==> config.mk <==
export PLATFORM = asap7
export DESIGN_NAME = chess_board_writer
export DESIGN_NICKNAME = d
export VERILOG_FILES = /design/src/rtl/chess_pkg.sv /design/src/rtl/chess_board_writer_btn_edge.sv /design/src/rtl/chess_board_writer.sv
export SDC_FILE = /design/constraint.sdc
export NUM_CORES = 1
export LEC_CHECK = 0
export BUFFER_PORTS_ARGS = -buffer_cell BUFx2_ASAP7_75t_R
export CORE_AREA = 1 1 31.1 31.3
export CORNER = BC
export DETAILED_ROUTE_END_ITERATION = 10
export DIE_AREA = 0 0 32.1 32.3
export GPL_ROUTABILITY_DRIVEN = 0
export GPL_TIMING_DRIVEN = 0
export PLACE_DENSITY_LB_ADDON = 0.15
export SYNTH_ARGS = -nofsm -noshare
export SYNTH_HDL_FRONTEND = slang
export SYNTH_SLANG_ARGS = --single-unit
==> constraint.sdc <==
# times in ps, capacitances in fF
create_clock -name CLK -period 1285 [get_ports CLK]
set_input_delay 257 -clock CLK [delete_from_list [all_inputs] [get_ports CLK]]
set_output_delay 257 -clock CLK [all_outputs]
set_load 1 [all_outputs]
==> src/rtl/chess_pkg.sv <==
// Shared chess definitions: square codes, color bit, start position and writer FSM states.
package chess_pkg;

  localparam logic [2:0] PIECE_EMPTY  = 3'd0;
  localparam logic [2:0] PIECE_PAWN   = 3'd1;
  localparam logic [2:0] PIECE_KNIGHT = 3'd2;
  localparam logic [2:0] PIECE_BISHOP = 3'd3;
  localparam logic [2:0] PIECE_ROOK   = 3'd4;
  localparam logic [2:0] PIECE_QUEEN  = 3'd5;
  localparam logic [2:0] PIECE_KING   = 3'd6;

  localparam int unsigned COLOR_BIT = 3;
  localparam logic COLOR_WHITE = 1'b0;
  localparam logic COLOR_BLACK = 1'b1;

  // Square n occupies bits [4n+3:4n]; rows listed top (row 7) to bottom (row 0).
  localparam logic [255:0] INIT_BOARD = {
    32'hCABEDBAC,
    32'h99999999,
    128'h0,
    32'h11111111,
    32'h42365324
  };

  typedef enum logic [1:0] {
    IDLE,
    SELECTED,
    COMMIT
  } state_t;

  function automatic logic is_own_piece(input logic [3:0] sq, input logic turn);
    return (sq[2:0] != PIECE_EMPTY) && (sq[COLOR_BIT] == turn);
  endfunction

endpackage

==> src/rtl/chess_board_writer_btn_edge.sv <==
// 5-bit rising-edge detector; previous samples reset high so a held button needs a release first.
module btn_edge (
  input  logic       CLK,
  input  logic       RESET,
  input  logic [4:0] btn,
  output logic [4:0] rise
);

  logic [4:0] prev;

  always_ff @(posedge CLK or posedge RESET) begin
    if (RESET) prev <= '1;
    else       prev <= btn;
  end

  assign rise = btn & ~prev;

endmodule

==> src/rtl/chess_board_writer.sv <==
// Board state owner: cursor motion, selection and committed moves.
// Optional PAWN_PROMOTE_EN: pawns reaching the far rank become queens.
module chess_board_writer
  import chess_pkg::*;
(
  input  logic         CLK,
  input  logic         RESET,
  input  logic         BTN_UP,
  input  logic         BTN_DOWN,
  input  logic         BTN_LEFT,
  input  logic         BTN_RIGHT,
  input  logic         BTN_SEL,
  output logic [255:0] BOARD,
  output logic [5:0]   CURSOR_ADDR,
  output logic [5:0]   SELECT_ADDR,
  output logic         SELECT_EN,
  output logic         TURN,
  output logic         MOVE_DONE
);

  logic [4:0] rise;
  logic [5:0] cursor_next;
  logic [5:0] dest;
  logic [3:0] cur_piece;
  logic [3:0] sel_piece;
  logic [3:0] moved_piece;
  logic       own_at_cursor;
  state_t     state;

  btn_edge u_btn_edge (
    .CLK  (CLK),
    .RESET(RESET),
    .btn  ({BTN_SEL, BTN_RIGHT, BTN_LEFT, BTN_DOWN, BTN_UP}),
    .rise (rise)
  );

  always_comb begin
    cursor_next = CURSOR_ADDR;
    if (rise[0]) begin
      if (CURSOR_ADDR[5:3] != 3'd7) cursor_next = {CURSOR_ADDR[5:3] + 3'd1, CURSOR_ADDR[2:0]};
    end else if (rise[1]) begin
      if (CURSOR_ADDR[5:3] != 3'd0) cursor_next = {CURSOR_ADDR[5:3] - 3'd1, CURSOR_ADDR[2:0]};
    end else if (rise[2]) begin
      if (CURSOR_ADDR[2:0] != 3'd0) cursor_next = {CURSOR_ADDR[5:3], CURSOR_ADDR[2:0] - 3'd1};
    end else if (rise[3]) begin
      if (CURSOR_ADDR[2:0] != 3'd7) cursor_next = {CURSOR_ADDR[5:3], CURSOR_ADDR[2:0] + 3'd1};
    end
  end

  always_comb begin
    cur_piece     = BOARD[{CURSOR_ADDR, 2'b00} +: 4];
    sel_piece     = BOARD[{SELECT_ADDR, 2'b00} +: 4];
    own_at_cursor = is_own_piece(cur_piece, TURN);
    moved_piece   = sel_piece;
`ifdef PAWN_PROMOTE_EN
    if (sel_piece[2:0] == PIECE_PAWN &&
        ((sel_piece[COLOR_BIT] == COLOR_WHITE && dest[5:3] == 3'd7) ||
         (sel_piece[COLOR_BIT] == COLOR_BLACK && dest[5:3] == 3'd0)))
      moved_piece = {sel_piece[COLOR_BIT], PIECE_QUEEN};
`endif
  end

  // SEL always evaluates the pre-move cursor; the cursor still moves that same cycle.
  always_ff @(posedge CLK or posedge RESET) begin
    if (RESET) begin
      BOARD       <= INIT_BOARD;
      CURSOR_ADDR <= '0;
      SELECT_ADDR <= '0;
      SELECT_EN   <= 1'b0;
      TURN        <= COLOR_WHITE;
      MOVE_DONE   <= 1'b0;
      dest        <= '0;
      state       <= IDLE;
    end else begin
      MOVE_DONE <= 1'b0;
      case (state)
        IDLE: begin
          CURSOR_ADDR <= cursor_next;
          if (rise[4] && own_at_cursor) begin
            SELECT_ADDR <= CURSOR_ADDR;
            SELECT_EN   <= 1'b1;
            state       <= SELECTED;
          end
        end
        SELECTED: begin
          CURSOR_ADDR <= cursor_next;
          if (rise[4]) begin
            if (CURSOR_ADDR == SELECT_ADDR) begin
              SELECT_EN <= 1'b0;
              state     <= IDLE;
            end else if (own_at_cursor) begin
              SELECT_ADDR <= CURSOR_ADDR;
            end else begin
              dest  <= CURSOR_ADDR;
              state <= COMMIT;
            end
          end
        end
        COMMIT: begin
          BOARD[{dest, 2'b00} +: 4]        <= moved_piece;
          BOARD[{SELECT_ADDR, 2'b00} +: 4] <= '0;
          SELECT_EN <= 1'b0;
          TURN      <= ~TURN;
          MOVE_DONE <= 1'b1;
          state     <= IDLE;
        end
        default: state <= IDLE;
      endcase
    end
  end

endmodule

== Word level (Yosys, flattened, before mapping) ==
Index checks and enable logic that the tools add are counted.

* Multiply operators: 0
* Eq/ne operators: 14
* Div/mod/pow operators: 0
* Multiplexer cells: 25
* Magnitude comparators: 0
* Shift-type cells: 6
* Bitwise gates (word level): 7
* $add $sub $neg: 6
* Reductions and logical operators: 19

{| class="wikitable"
|+ Operator list
! kind !! number
|-
| $bwmux 256 || 2
|-
| $shift 4x10->256 const A || 2
|-
| $shiftx 256x9->4 || 2
|-
| $shiftx 4x10->256 || 1
|-
| $shiftx 4x10->256 const A || 1
|-
| $mux 6 || 9
|-
| $neg 8->10 || 2
|-
| $pmux 6 s2 || 1
|-
| $reduce_and 4->1 || 3
|-
| $reduce_bool 3->1 || 4
|-
| $ne 2x2->1 const B || 5
|-
| $reduce_bool 2->1 || 5
|-
| $mux 3 || 3
|-
| $ne 3x3->1 const B || 3
|-
| $mux 2 || 4
|-
| $add 3x1->3 const B || 2
|-
| $eq 6x6->1 || 1
|-
| $reduce_and 6->1 || 1
|-
| $sub 3x1->3 const B || 2
|-
| $and 5x5->5 || 1
|-
| $not 1->1 || 5
|-
| $not 5->5 || 1
|-
| $reduce_and 5->1 || 1
|-
| $mux 1 || 4
|-
| 10 further kinds || 12
|}

* Input port bits: 7
* Memory bits (writable): 0
* Memory bits (read-only): 0
* Output and inout bits: 271
* Bits in latches: 0
* Register bits after elaboration: 284
* Memories: 0
* Word-level logic and storage cells: 87

== Logic depth before layout (Yosys ltp) ==
Gate-level depths: netlist (run 1).

* Word-level depth: 7
* Gate-level depth with buffers: 14
* Mapped depth without buffers: 9

== Hierarchy ==
A second synthesis (run 1) with hierarchy kept.

* Cell total of the unflattened synthesis: 2054
* Area, all modules: 275.387 µm²

{| class="wikitable"
|+ Modules (own cells, without submodules)
! module !! cells an instance !! area an instance (µm²) !! times used !! seq. area each (µm²)
|-
| chess_board_writer || 2042 || 272.675 || 1 || 105.763
|-
| btn_edge || 12 || 2.712 || 1 || 1.895
|}

== Worst setup path before layout (run 1) ==
No wires, ideal clock.

* Kind: register to output
* From: register SELECT_ADDR[2]
* To: output SELECT_ADDR[2]
* Arrival time: 154.7 ps
* Required time: 1028.0 ps
* Slack: 873.3 ps
* Stages on the path, launching flop included: 6
* Buffers on the path: 4
* Cells stage by stage: DFFASRHQNx1 BUFx2 INVx1 BUFx2 BUFx2 BUFx2

{| class="wikitable"
|+ RTL lines
! what !! RTL line !! RTL
|-
| from (decl) || chess_board_writer.sv:15 || <nowiki>output logic [5:0] SELECT_ADDR,</nowiki>
|}

No word-level cell between the ends.

== Worst setup path in the final report (run 1) ==
* From: register SELECT_ADDR[2]
* To: output SELECT_ADDR[2]

No word-level cell between the ends.

==> impl_results.md, run 1 <==
* Routed length on M3 at 6370 um
* Final Non-Filler Cells at 2867
* Largest net degree at the start of global routing at 58
* Chip width at 32.1 um
* Vias per cell at 9.44
* Ant diodes at 0
* Tmin final at 588 ps
* Final setup violation count at 0
* Vias at 27100
* Netlist cell types at 42
* Worst vdd ir at 2.20 mV
* CTS Buf Count at 18
* Iter 0 DRT Violations at 747
* Worst path arrival time at 331 ps
* Crit path from: SELECT_ADDR[2]$_DFFE_PP0P_
* HP Class: register to register
* Hold Vio Cnt, Final at 0
* DR pass1 iterations at 6
* Residual DRC at 0
* Maximum Capacitance Violations at 0
* Final ANT Viol Nets at 0
* Initial core utilization at 29.9%
* Post-Route WL at 13900 um
* Register area share after synthesis at 40.0%
* Post-layout util at 35.5%
* Full die area at 1040 um^2
* M4 Routed Length at 2120 um
* Dpl cells at 2837
* Post-CTS Setup Repair Bufs at 0
* Post-Layout Inst Area at 319 um^2
* RSZ-0062 raised after global routing: no
* Async set-reset flop share out of synthesis at 100%
* Synth top area share at 40.0%
* Synth top cells by count: INVx1, DFFASRHQNx1, OAI22x1, NAND2x1, BUFx2
* Final Net Count at 2586
* Die Span Y at 32.3 um
* Fmax at 1.70 GHz
* Row cnt at 111
* All-Layer GR Usage at 15.4%
* Setup crit end kind: primary output
* Worst R2R Start: SELECT_ADDR[0]$_DFFE_PP0P_
* Flops & latches, synth at 284
* Avg WL per Cell at 4.84 um
* Hold-fix buffers at CTS at 0
* Core area at 900 um^2
* Worst-Margin Slew at 149 ps
* Max Slew Vio Count at 0
* Pwr Total at 2.07 mW
* Cell accounting for the most synthesized area: DFFASRHQNx1
* Yosys warns at 1
* Slew HR at 53.3%
* Grt ovf at 0
* Leak at 162 nW
* Io pins at 278
* Final period utilization at 45.8%
* WS Path Type: register to primary output
* Post-place instance area at 312 um^2
* Final HPWL DP at 10500 um
* First-pass GRT wire length at 18000 um
* Outcome: completed
* Vias in the first global route at 21800
* Register Area at 108 um^2
* Ranking of synthesized cells by area: DFFASRHQNx1, OAI22x1, NAND2x1, OA211x2, INVx1
* Top-count cell post-synth: INVx1
* Worst-path clk slew at 14 ps
* Skew final at 9.84 ps
* Synth-to-Final Area Change at 18.6%
* CTS tree: built
* Final-layout fill cell count at 4691
* Avg Inst Size Synth at 0.135 um^2
* Worst EP required at 1028 ps
* H-tree depth at 1
* Multi-input gate area at 134 um^2
* M2 WL at 4520 um
* Mapped Area at 269 um^2
* Clock Path Buffers at 3
* Hold wc startpoint: BOARD[78]$_DFFE_PP0P_
* Cells after Synth at 1993
* Root buf cell: BUFx8
* PortBufs at 277
* Ys flop type: DFFASRHQNx1
* Clock Latency Late Sink at 73 ps
* CTS Sinks at 284
* Post-cts sizing count at 0
* Layout cell share with drive strength beyond 1 at 30.3%
* Cell Pwr Density at 6480 nW/um^2
* Critical Path Start Type: register
* Critical path peak fanout at 10
-- worst paths after layout --
check / to / slack, ps / depth (start not counted)
min: BOARD[78]$_DFFE_PP0P_ / 39 / 1
min reg2reg: BOARD[78]$_DFFE_PP0P_ / 39 / 1
min in group asynchronous: BOARD[246]$_DFFE_PP0P_ / 201 / 2
max in group asynchronous: BOARD[52]$_DFFE_PP1P_ / 878 / 6
max: SELECT_ADDR[2] / 697 / 6
max reg2reg: BOARD[44]$_DFFE_PP1P_ / 853 / 12
-- layer usage --
metal  share of wire (%)  global-route usage (%)  vias up
M5                   5.7                    5.08       38
M7                  0.17                   0.182        -
M4                    15                    7.39      585
M6                  0.37                   0.261        6
M2                    33                    32.8    15300
M1                     -                       -     8003
M3                    46                    30.1     3117
-- worst max-delay path: stages (launching register included) --
cell         delay (ps)
DFFASRHQNx1          39
BUFx2                28
INVx1                43
BUFx2                44
BUFx2                35
BUFx2                31
BUFx2                23
-- state kept, by name, summed over array words and instances (netlist names) --
register         flops
BOARD              256
CURSOR_ADDR          6
SELECT_ADDR          6
dest                 6
u_btn_edge.prev      5
state                2
MOVE_DONE            1
SELECT_EN            1
TURN                 1
-- stage by stage --
stage / hold slack, ps / setup WS [ps] / setup TNS (ps)
4_1_cts: 38.7 / 708 / 0
2_1_floorplan: 37.3 / 226 / 0
3_5_place_dp: 38.5 / 782 / 0
5_1_grt: 39.7 / 704 / 0
6_report: 38.5 / 697 / 0
3_3_place_gp: 38.3 / -52.4 / -1032
-- layout make-up --
cell class | count | share of cell area (%)
tap | 278 | 2.54
inverter | 315 | 4.34
tie | 284 | 3.89
timing repair buffer | 283 | 6.93
clock inverter | 3 | 0.0731
buffer | 178 | 4.33
sequential | 284 | 33.7
multi-input combinational | 1215 | 41.9
clock buffer | 27 | 2.23
-- placed cells by master (no fill, tap or decap), types with 10 or more instances in the layout --
| cell type | n |
|---|---|
| OR2x2 | 10 |
| AND2x2 | 74 |
| AO32x1 | 93 |
| DFFASRHQNx1 | 284 |
| NOR2x1 | 33 |
| XNOR2x2 | 11 |
| NAND2x1 | 177 |
| AND3x1 | 86 |
| AOI21x1 | 15 |
| BUFx2 | 422 |
| BUFx3 | 25 |
| AO21x1 | 114 |
| OA21x2 | 57 |
| OR3x1 | 58 |
| AND4x1 | 28 |
| AO221x1 | 42 |
| TIEHIx1 | 284 |
| OR4x1 | 27 |
| OA211x2 | 119 |
| OAI22x1 | 207 |
| OAI21x1 | 11 |
| INVx1 | 313 |
| BUFx16f | 22 |
-- cell families after synthesis --
family	Yosys count	share of synthesized area, %
other	1	0.0163
AND/OR/NAND/NOR	507	17.0
buffers and inverters	493	10.3
AO/OA/AOI/OAI	691	31.7
flip-flops	284	40.0
XOR/XNOR	17	1.01
-- power by group --
group | switching [mW] | total [mW] | internal (mW)
sequential | 0.0603 | 0.345 | 0.284
clock | 0.130 | 0.286 | 0.156
combinational | 0.947 | 1.44 | 0.490
Power figures use the tool's default switching activity.
==> run 2, diff against run 1 <==
==> constraint.sdc (replaced) <==
# times in ps, capacitances in fF
create_clock -name CLK -period 515 [get_ports CLK]
set_input_delay 103 -clock CLK [delete_from_list [all_inputs] [get_ports CLK]]
set_output_delay 103 -clock CLK [all_outputs]
set_load 1 [all_outputs]
==> run 2 against run 1 <==
Cell count shrank 0.10%. Critical path depth grew 6. Die area unchanged. Critical path type is now register to register. Critical endpoint is now BOARD[112]$_DFFE_PP0P_. Clock skew increased by 0.18 ps. Global-route usage barely moved.
==> impl_results.md, run 2 (same netlist as run 1, synthesis figures left out) <==
* Worst vdd ir at 5.06 mV
* Setup crit end kind: register
* Grt ovf at 0
* Commonest non-fill, non-tap cells in the layout: BUFx2, INVx1, DFFASRHQNx1, TIEHIx1, OAI22x1
* First-pass GRT wire length at 18000 um
* Core area at 900 um^2
* Final Non-Filler Cells at 2864
* Worst EP required at 576 ps
* Row cnt at 111
* Tmin final at 444 ps
* Critical Path Max Stage Delay at 52 ps
* Critical Path Most Common Cell: OA211x2
* Max Slew Vio Count at 0
* Residual DRC at 0
* Clock Path Buffers at 3
* Critical path peak fanout at 10
* Clock Latency Late Sink at 74 ps
* Largest net degree at the start of global routing at 81
* Worst-Margin Slew at 249 ps
* Fmax at 2.25 GHz
* Outcome: completed
* Full die area at 1040 um^2
* CTS Sinks at 284
* Vias at 27500
* CP Cell Sequence: INVx1 > BUFx2 > BUFx2 > BUFx3 > OA211x2 > AO221x1 > OA211x2 > AO21x1 > OA211x2 > NAND2x2 > BUFx4f > OAI22x1
* Final period utilization at 86.2%
* Final worst slack at 71.0 ps
* Max reg flops at 256
* Vias in the first global route at 21500
* Post-Route WL at 13900 um
* Chip width at 32.1 um
* Post-Layout Inst Area at 318 um^2
* Worst-path clk slew at 21 ps
* Vias per cell at 9.61
* M4 Routed Length at 2100 um
* WS Path Type: register to register
* All-Layer GR Usage at 15.4%
* Hold-fix buffers at CTS at 0
* Final ANT Viol Nets at 0
* Maximum Capacitance Violations at 0
* Post-place instance area at 311 um^2
* Worst slack at placement at 111 ps
* Layout cell share with drive strength beyond 1 at 30.2%
* Routed length on M3 at 6550 um
* Die Span Y at 32.3 um
* Final HPWL DP at 10500 um
* Leak at 161 nW
* DR pass1 iterations at 5
* Hold Vio Cnt, Final at 0
* Setup TNS at 0 ps
* Crit-path leading delay family: compound AO/OA/AOI/OAI gates
* Worst path arrival time at 505 ps
* Slew HR at 22.1%
* Post-layout util at 35.3%
* Iter 0 DRT Violations at 892
* CTS tree: built
* Critical Path Start Type: register
* RSZ-0062 raised after global routing: no
* Ant diodes at 0
* Bufs and invs on worst path at 5
* CP max-delay cell: DFFASRHQNx1
* Max Used Layer: M7
* Dpl cells at 2834
* H-tree depth at 1
* Avg WL per Cell at 4.86 um
* HP Class: primary input to register
* M2 WL at 4650 um
* Post-cts sizing count at 0
* PortBufs at 277
* Post-CTS Setup Repair Bufs at 0
* Largest Register: BOARD
* Io pins at 278
* Skew final at 10.0 ps
* Initial core utilization at 29.9%
* Final Net Count at 2583
* CTS Buf Count at 18
* Commonest non-fill, non-tap cell in the layout: BUFx2
* Root buf cell: BUFx8
* Cell Pwr Density at 16200 nW/um^2
* Final setup violation count at 0
* Synth-to-Final Area Change at 18.2%
-- run 2: final cells by class --
cell class | count | area (um^2)
Sequential cell | 284 | 108
Buffer | 178 | 13.8
Tap cell | 278 | 8.11
Timing Repair Buffer | 280 | 21.2
Multi-Input combinational cell | 1215 | 134
Tie cell | 284 | 12.4
Clock inverter | 7 | 0.831
Inverter | 315 | 13.9
Fill cell | 4625 | 582
Clock buffer | 23 | 6.31
-- run 2: worst register-to-register path, stage delays in order (launching register included) --
cell and delay, ps:
DFFASRHQNx1 52, INVx1 13, BUFx2 29, BUFx2 56, BUFx3 45, OA211x2 38, AO221x1 22, OA211x2 25
AO21x1 25, OA211x2 38, NAND2x2 35, BUFx4f 32, OAI22x1 20
-- run 2: layer usage --
| layer | global-route usage (%) | vias up |
|---|---|---|
| M5 | 3.11 | 28 |
| M6 | 0.0831 | 16 |
| M3 | 31.1 | 3219 |
| M7 | 0.590 | - |
| M4 | 6.04 | 491 |
| M2 | 34.5 | 15800 |
| M1 | - | 7997 |
-- run 2: power by group --
part	switching (mW)	internal, mW
sequential	0.149	0.709
clock	0.329	0.352
combinational	2.38	1.22
-- run 2: per-stage QoR --
| stage | hold WS [ps] | power (mW) |
|---|---|---|
| after floorplan | 37.3 | 3.29 |
| after global placement | 38.2 | 4.34 |
| after detailed placement | 38.7 | 4.34 |
| after CTS | 27.1 | 5.02 |
| after global routing | 27.5 | 5.17 |
| final | 30.9 | 5.15 |
-- run 2: worst paths after layout --
kind	startpoint	endpoint	slack, ps	cells after the start
setup / recovery	SELECT_ADDR[0]$_DFFE_PP0P_	BOARD[112]$_DFFE_PP0P_	71	12
hold / removal	BTN_LEFT	u_btn_edge.prev[2]$_DFF_PP1_	31	1
setup reg to reg	SELECT_ADDR[0]$_DFFE_PP0P_	BOARD[112]$_DFFE_PP0P_	71	12
hold reg to reg	BOARD[190]$_DFFE_PP0P_	BOARD[190]$_DFFE_PP0P_	38	1
max in group asynchronous	RESET	BOARD[204]$_DFFE_PP1P_	282	4
min in group asynchronous	RESET	CURSOR_ADDR[2]$_DFFE_PP0P_	44	2
==> run 3, diff against run 2 <==
--- a/config.mk
+++ b/config.mk
@@ -6,6 +6,8 @@
 export NUM_CORES = 1
 export LEC_CHECK = 0
 export BUFFER_PORTS_ARGS = -buffer_cell BUFx2_ASAP7_75t_R
+export CELL_PAD_IN_SITES_DETAIL_PLACEMENT = 0
+export CELL_PAD_IN_SITES_GLOBAL_PLACEMENT = 1
 export CORE_AREA = 1 1 31.1 31.3
 export CORNER = BC
 export DETAILED_ROUTE_END_ITERATION = 10
@@ -13,6 +15,7 @@
 export GPL_ROUTABILITY_DRIVEN = 0
 export GPL_TIMING_DRIVEN = 0
 export PLACE_DENSITY_LB_ADDON = 0.15
+export RECOVER_POWER = 100
 export SYNTH_ARGS = -nofsm -noshare
 export SYNTH_HDL_FRONTEND = slang
 export SYNTH_SLANG_ARGS = --single-unit
==> constraint.sdc (replaced) <==
# times in ps, capacitances in fF
create_clock -name CLK -period 540 [get_ports CLK]
set_input_delay 108 -clock CLK [delete_from_list [all_inputs] [get_ports CLK]]
set_output_delay 108 -clock CLK [all_outputs]
set_load 1 [all_outputs]
==> run 3 against run 2 <==
The flow now finishes with violations (slew limit). Flip-flop and latch count is the same. Total power shrank 5.0%. Non-clock buffer count grew 1. Via count shrank 2.1%. Fmax shrank 3.3%. Design area shrank 0.51%. Sequential power shrank 4.8%. Critical path depth is the same. Largest cell class unchanged. Count of clock-buffer cells in the layout is the same. Critical endpoint is now BOARD[36]$_DFFE_PP1P_.
==> impl_results.md, run 3 (same netlist as run 1, synthesis figures left out) <==
* Failing checks: slew limit
* Final setup violation count at 0
* Setup TNS at 0 ps
* Fmax at 2.18 GHz
* Vias per cell at 9.41
* Bufs and invs on worst path at 5
* HP Class: primary input to register
* Net switching power at 2.75 mW
* CP max-delay cell: DFFASRHQNx1
* Switching part of the total power at 56.2%
* Vias in the first global route at 21500
* Final period utilization at 85.0%
* Synth-to-Final Area Change at 17.6%
* Commonest non-fill, non-tap cells in the layout: BUFx2, INVx1, DFFASRHQNx1, TIEHIx1, OAI22x1
* Crit-path leading delay family: buffers and inverters
* Final Net Count at 2584
* Full die area at 1040 um^2
* Grt ovf at 0
* Clock Path Buffers at 3
* Hold-fix buffers at CTS at 0
* Routed length on M3 at 6520 um
* Chip width at 32.1 um
* Final ANT Viol Nets at 0
* CTS Buf Count at 18
* Final-layout fill cell count at 4695
* Clock Power Share at 13.6%
* Io pins at 278
* Leak at 159 nW
* Worst-path clk slew at 15 ps
* RSZ-0062 raised after global routing: no
* M2 WL at 4930 um
* Outcome: complete, but fails checks
* H-tree depth at 1
* P_int at 2.14 mW
* Tmin final at 459 ps
* Critical Path Most Common Cell: BUFx2
* Post-cts sizing count at 0
* Core area at 900 um^2
* Worst-Margin Slew at 408 ps
* Post-layout util at 35.2%
* Critical path peak fanout at 10
* Iter 0 DRT Violations at 1023
* All-Layer GR Usage at 15.7%
* CTS Sinks at 284
* Max Slew Vio Count at 158
* Gate power share at 69.7%
* Sequential share of power at 16.7%
* Residual DRC at 0
* PortBufs at 277
* Ant diodes at 0
* Max reg flops at 256
* Slew HR at -27.4%
* Final Non-Filler Cells at 2866
* Worst vdd ir at 3.97 mV
* Layout cell share with drive strength beyond 1 at 30.1%
* Root buf cell: BUFx8
* Vias at 27000
* Worst slack at placement at 128 ps
* M4 Routed Length at 2050 um
* Row cnt at 111
* Cell Pwr Density at 15400 nW/um^2
* Largest Register: BOARD
* Clock Latency Late Sink at 74 ps
* DR pass1 iterations at 4
* Die Span Y at 32.3 um
* Hold Vio Cnt, Final at 0
* Largest net degree at the start of global routing at 83
* CP Cell Sequence: INVx1 > BUFx2 > BUFx2 > BUFx2 > OA211x2 > AO221x1 > OA211x2 > AO21x1 > OA211x2 > NAND2x1 > BUFx2 > OAI22x1
* Worst path arrival time at 519 ps
* WS Path Type: register to register
* Maximum Capacitance Violations at 0
* Initial core utilization at 29.9%
* First-pass GRT wire length at 18200 um
* Dpl cells at 2835
* CTS tree: built
* Worst EP required at 600 ps
* Final HPWL DP at 10700 um
* Final worst slack at 81.0 ps
* Avg WL per Cell at 4.95 um
* Critical Path Max Stage Delay at 51 ps
* Post-CTS Setup Repair Bufs at 0
* Commonest non-fill, non-tap cell in the layout: BUFx2
* Skew final at 9.36 ps
* Setup crit end kind: register
* Critical Path Start Type: register
* Post-Route WL at 14200 um
* Max Used Layer: M7
## run 3: cell count changes in the layout (fill, tap and decap cells not counted), sizes merged
| cell | before | now |
|---|---|---|
| BUF | 481 | 482 |
| CKINVDC | 1 | 0 |
| INV | 321 | 323 |
## run 3: final timing paths
check                                           startpoint  slack (ps)  cells past startpoint                      endpoint
worst max-delay path            SELECT_ADDR[0]$_DFFE_PP0P_          81                     12         BOARD[36]$_DFFE_PP1P_
worst min-delay path                             BTN_RIGHT          35                      1  u_btn_edge.prev[3]$_DFF_PP1_
worst max register to register  SELECT_ADDR[0]$_DFFE_PP0P_          81                     12         BOARD[36]$_DFFE_PP1P_
worst min register to register       BOARD[11]$_DFFE_PP0P_          39                      1         BOARD[11]$_DFFE_PP0P_
max in group asynchronous                            RESET          99                      5        BOARD[235]$_DFFE_PP1P_
min in group asynchronous                            RESET         113                      3        BOARD[246]$_DFFE_PP0P_
## run 3: power by group through the flow
stage	Sequential, mW	Combinational (mW)	Clock [mW]
6_report	0.817	3.41	0.664
5_1_grt	0.823	3.42	0.681
4_1_cts	0.814	3.36	0.659
3_5_place_dp	0.826	3.35	0
3_3_place_gp	0.831	3.35	0
2_1_floorplan	0.804	2.34	0
## run 3: layout make-up
class                      instances  area (um^2)  area share [%]
buffer                           178         13.1            4.14
sequential                       284          108            34.0
clock inverter                     8        0.656           0.207
inverter                         315         13.9            4.38
timing repair buffer             281         20.5            6.48
multi-input combinational       1215          134            42.3
tap                              278         8.11            2.56
tie                              284         12.4            3.93
clock buffer                      23         6.42            2.03
## run 3: per-layer routing
| metal | GRT usage, % | up-vias |
|---|---|---|
| M5 | 4.00 | 19 |
| M2 | 34.9 | 15600 |
| M6 | 0.107 | 6 |
| M3 | 31.0 | 2905 |
| M7 | 0.231 | - |
| M1 | - | 8000 |
| M4 | 7.07 | 473 |
## run 3: through the flow
step | instance area (um^2) | hold slack [ps] | power [mW]
after floorplan | 282 | 37.3 | 3.14
after global placement | 310 | 38.1 | 4.18
after detailed placement | 311 | 38.4 | 4.18
after CTS | 318 | 31.6 | 4.83
after global routing | 316 | 31.2 | 4.92
final | 316 | 35.1 | 4.89
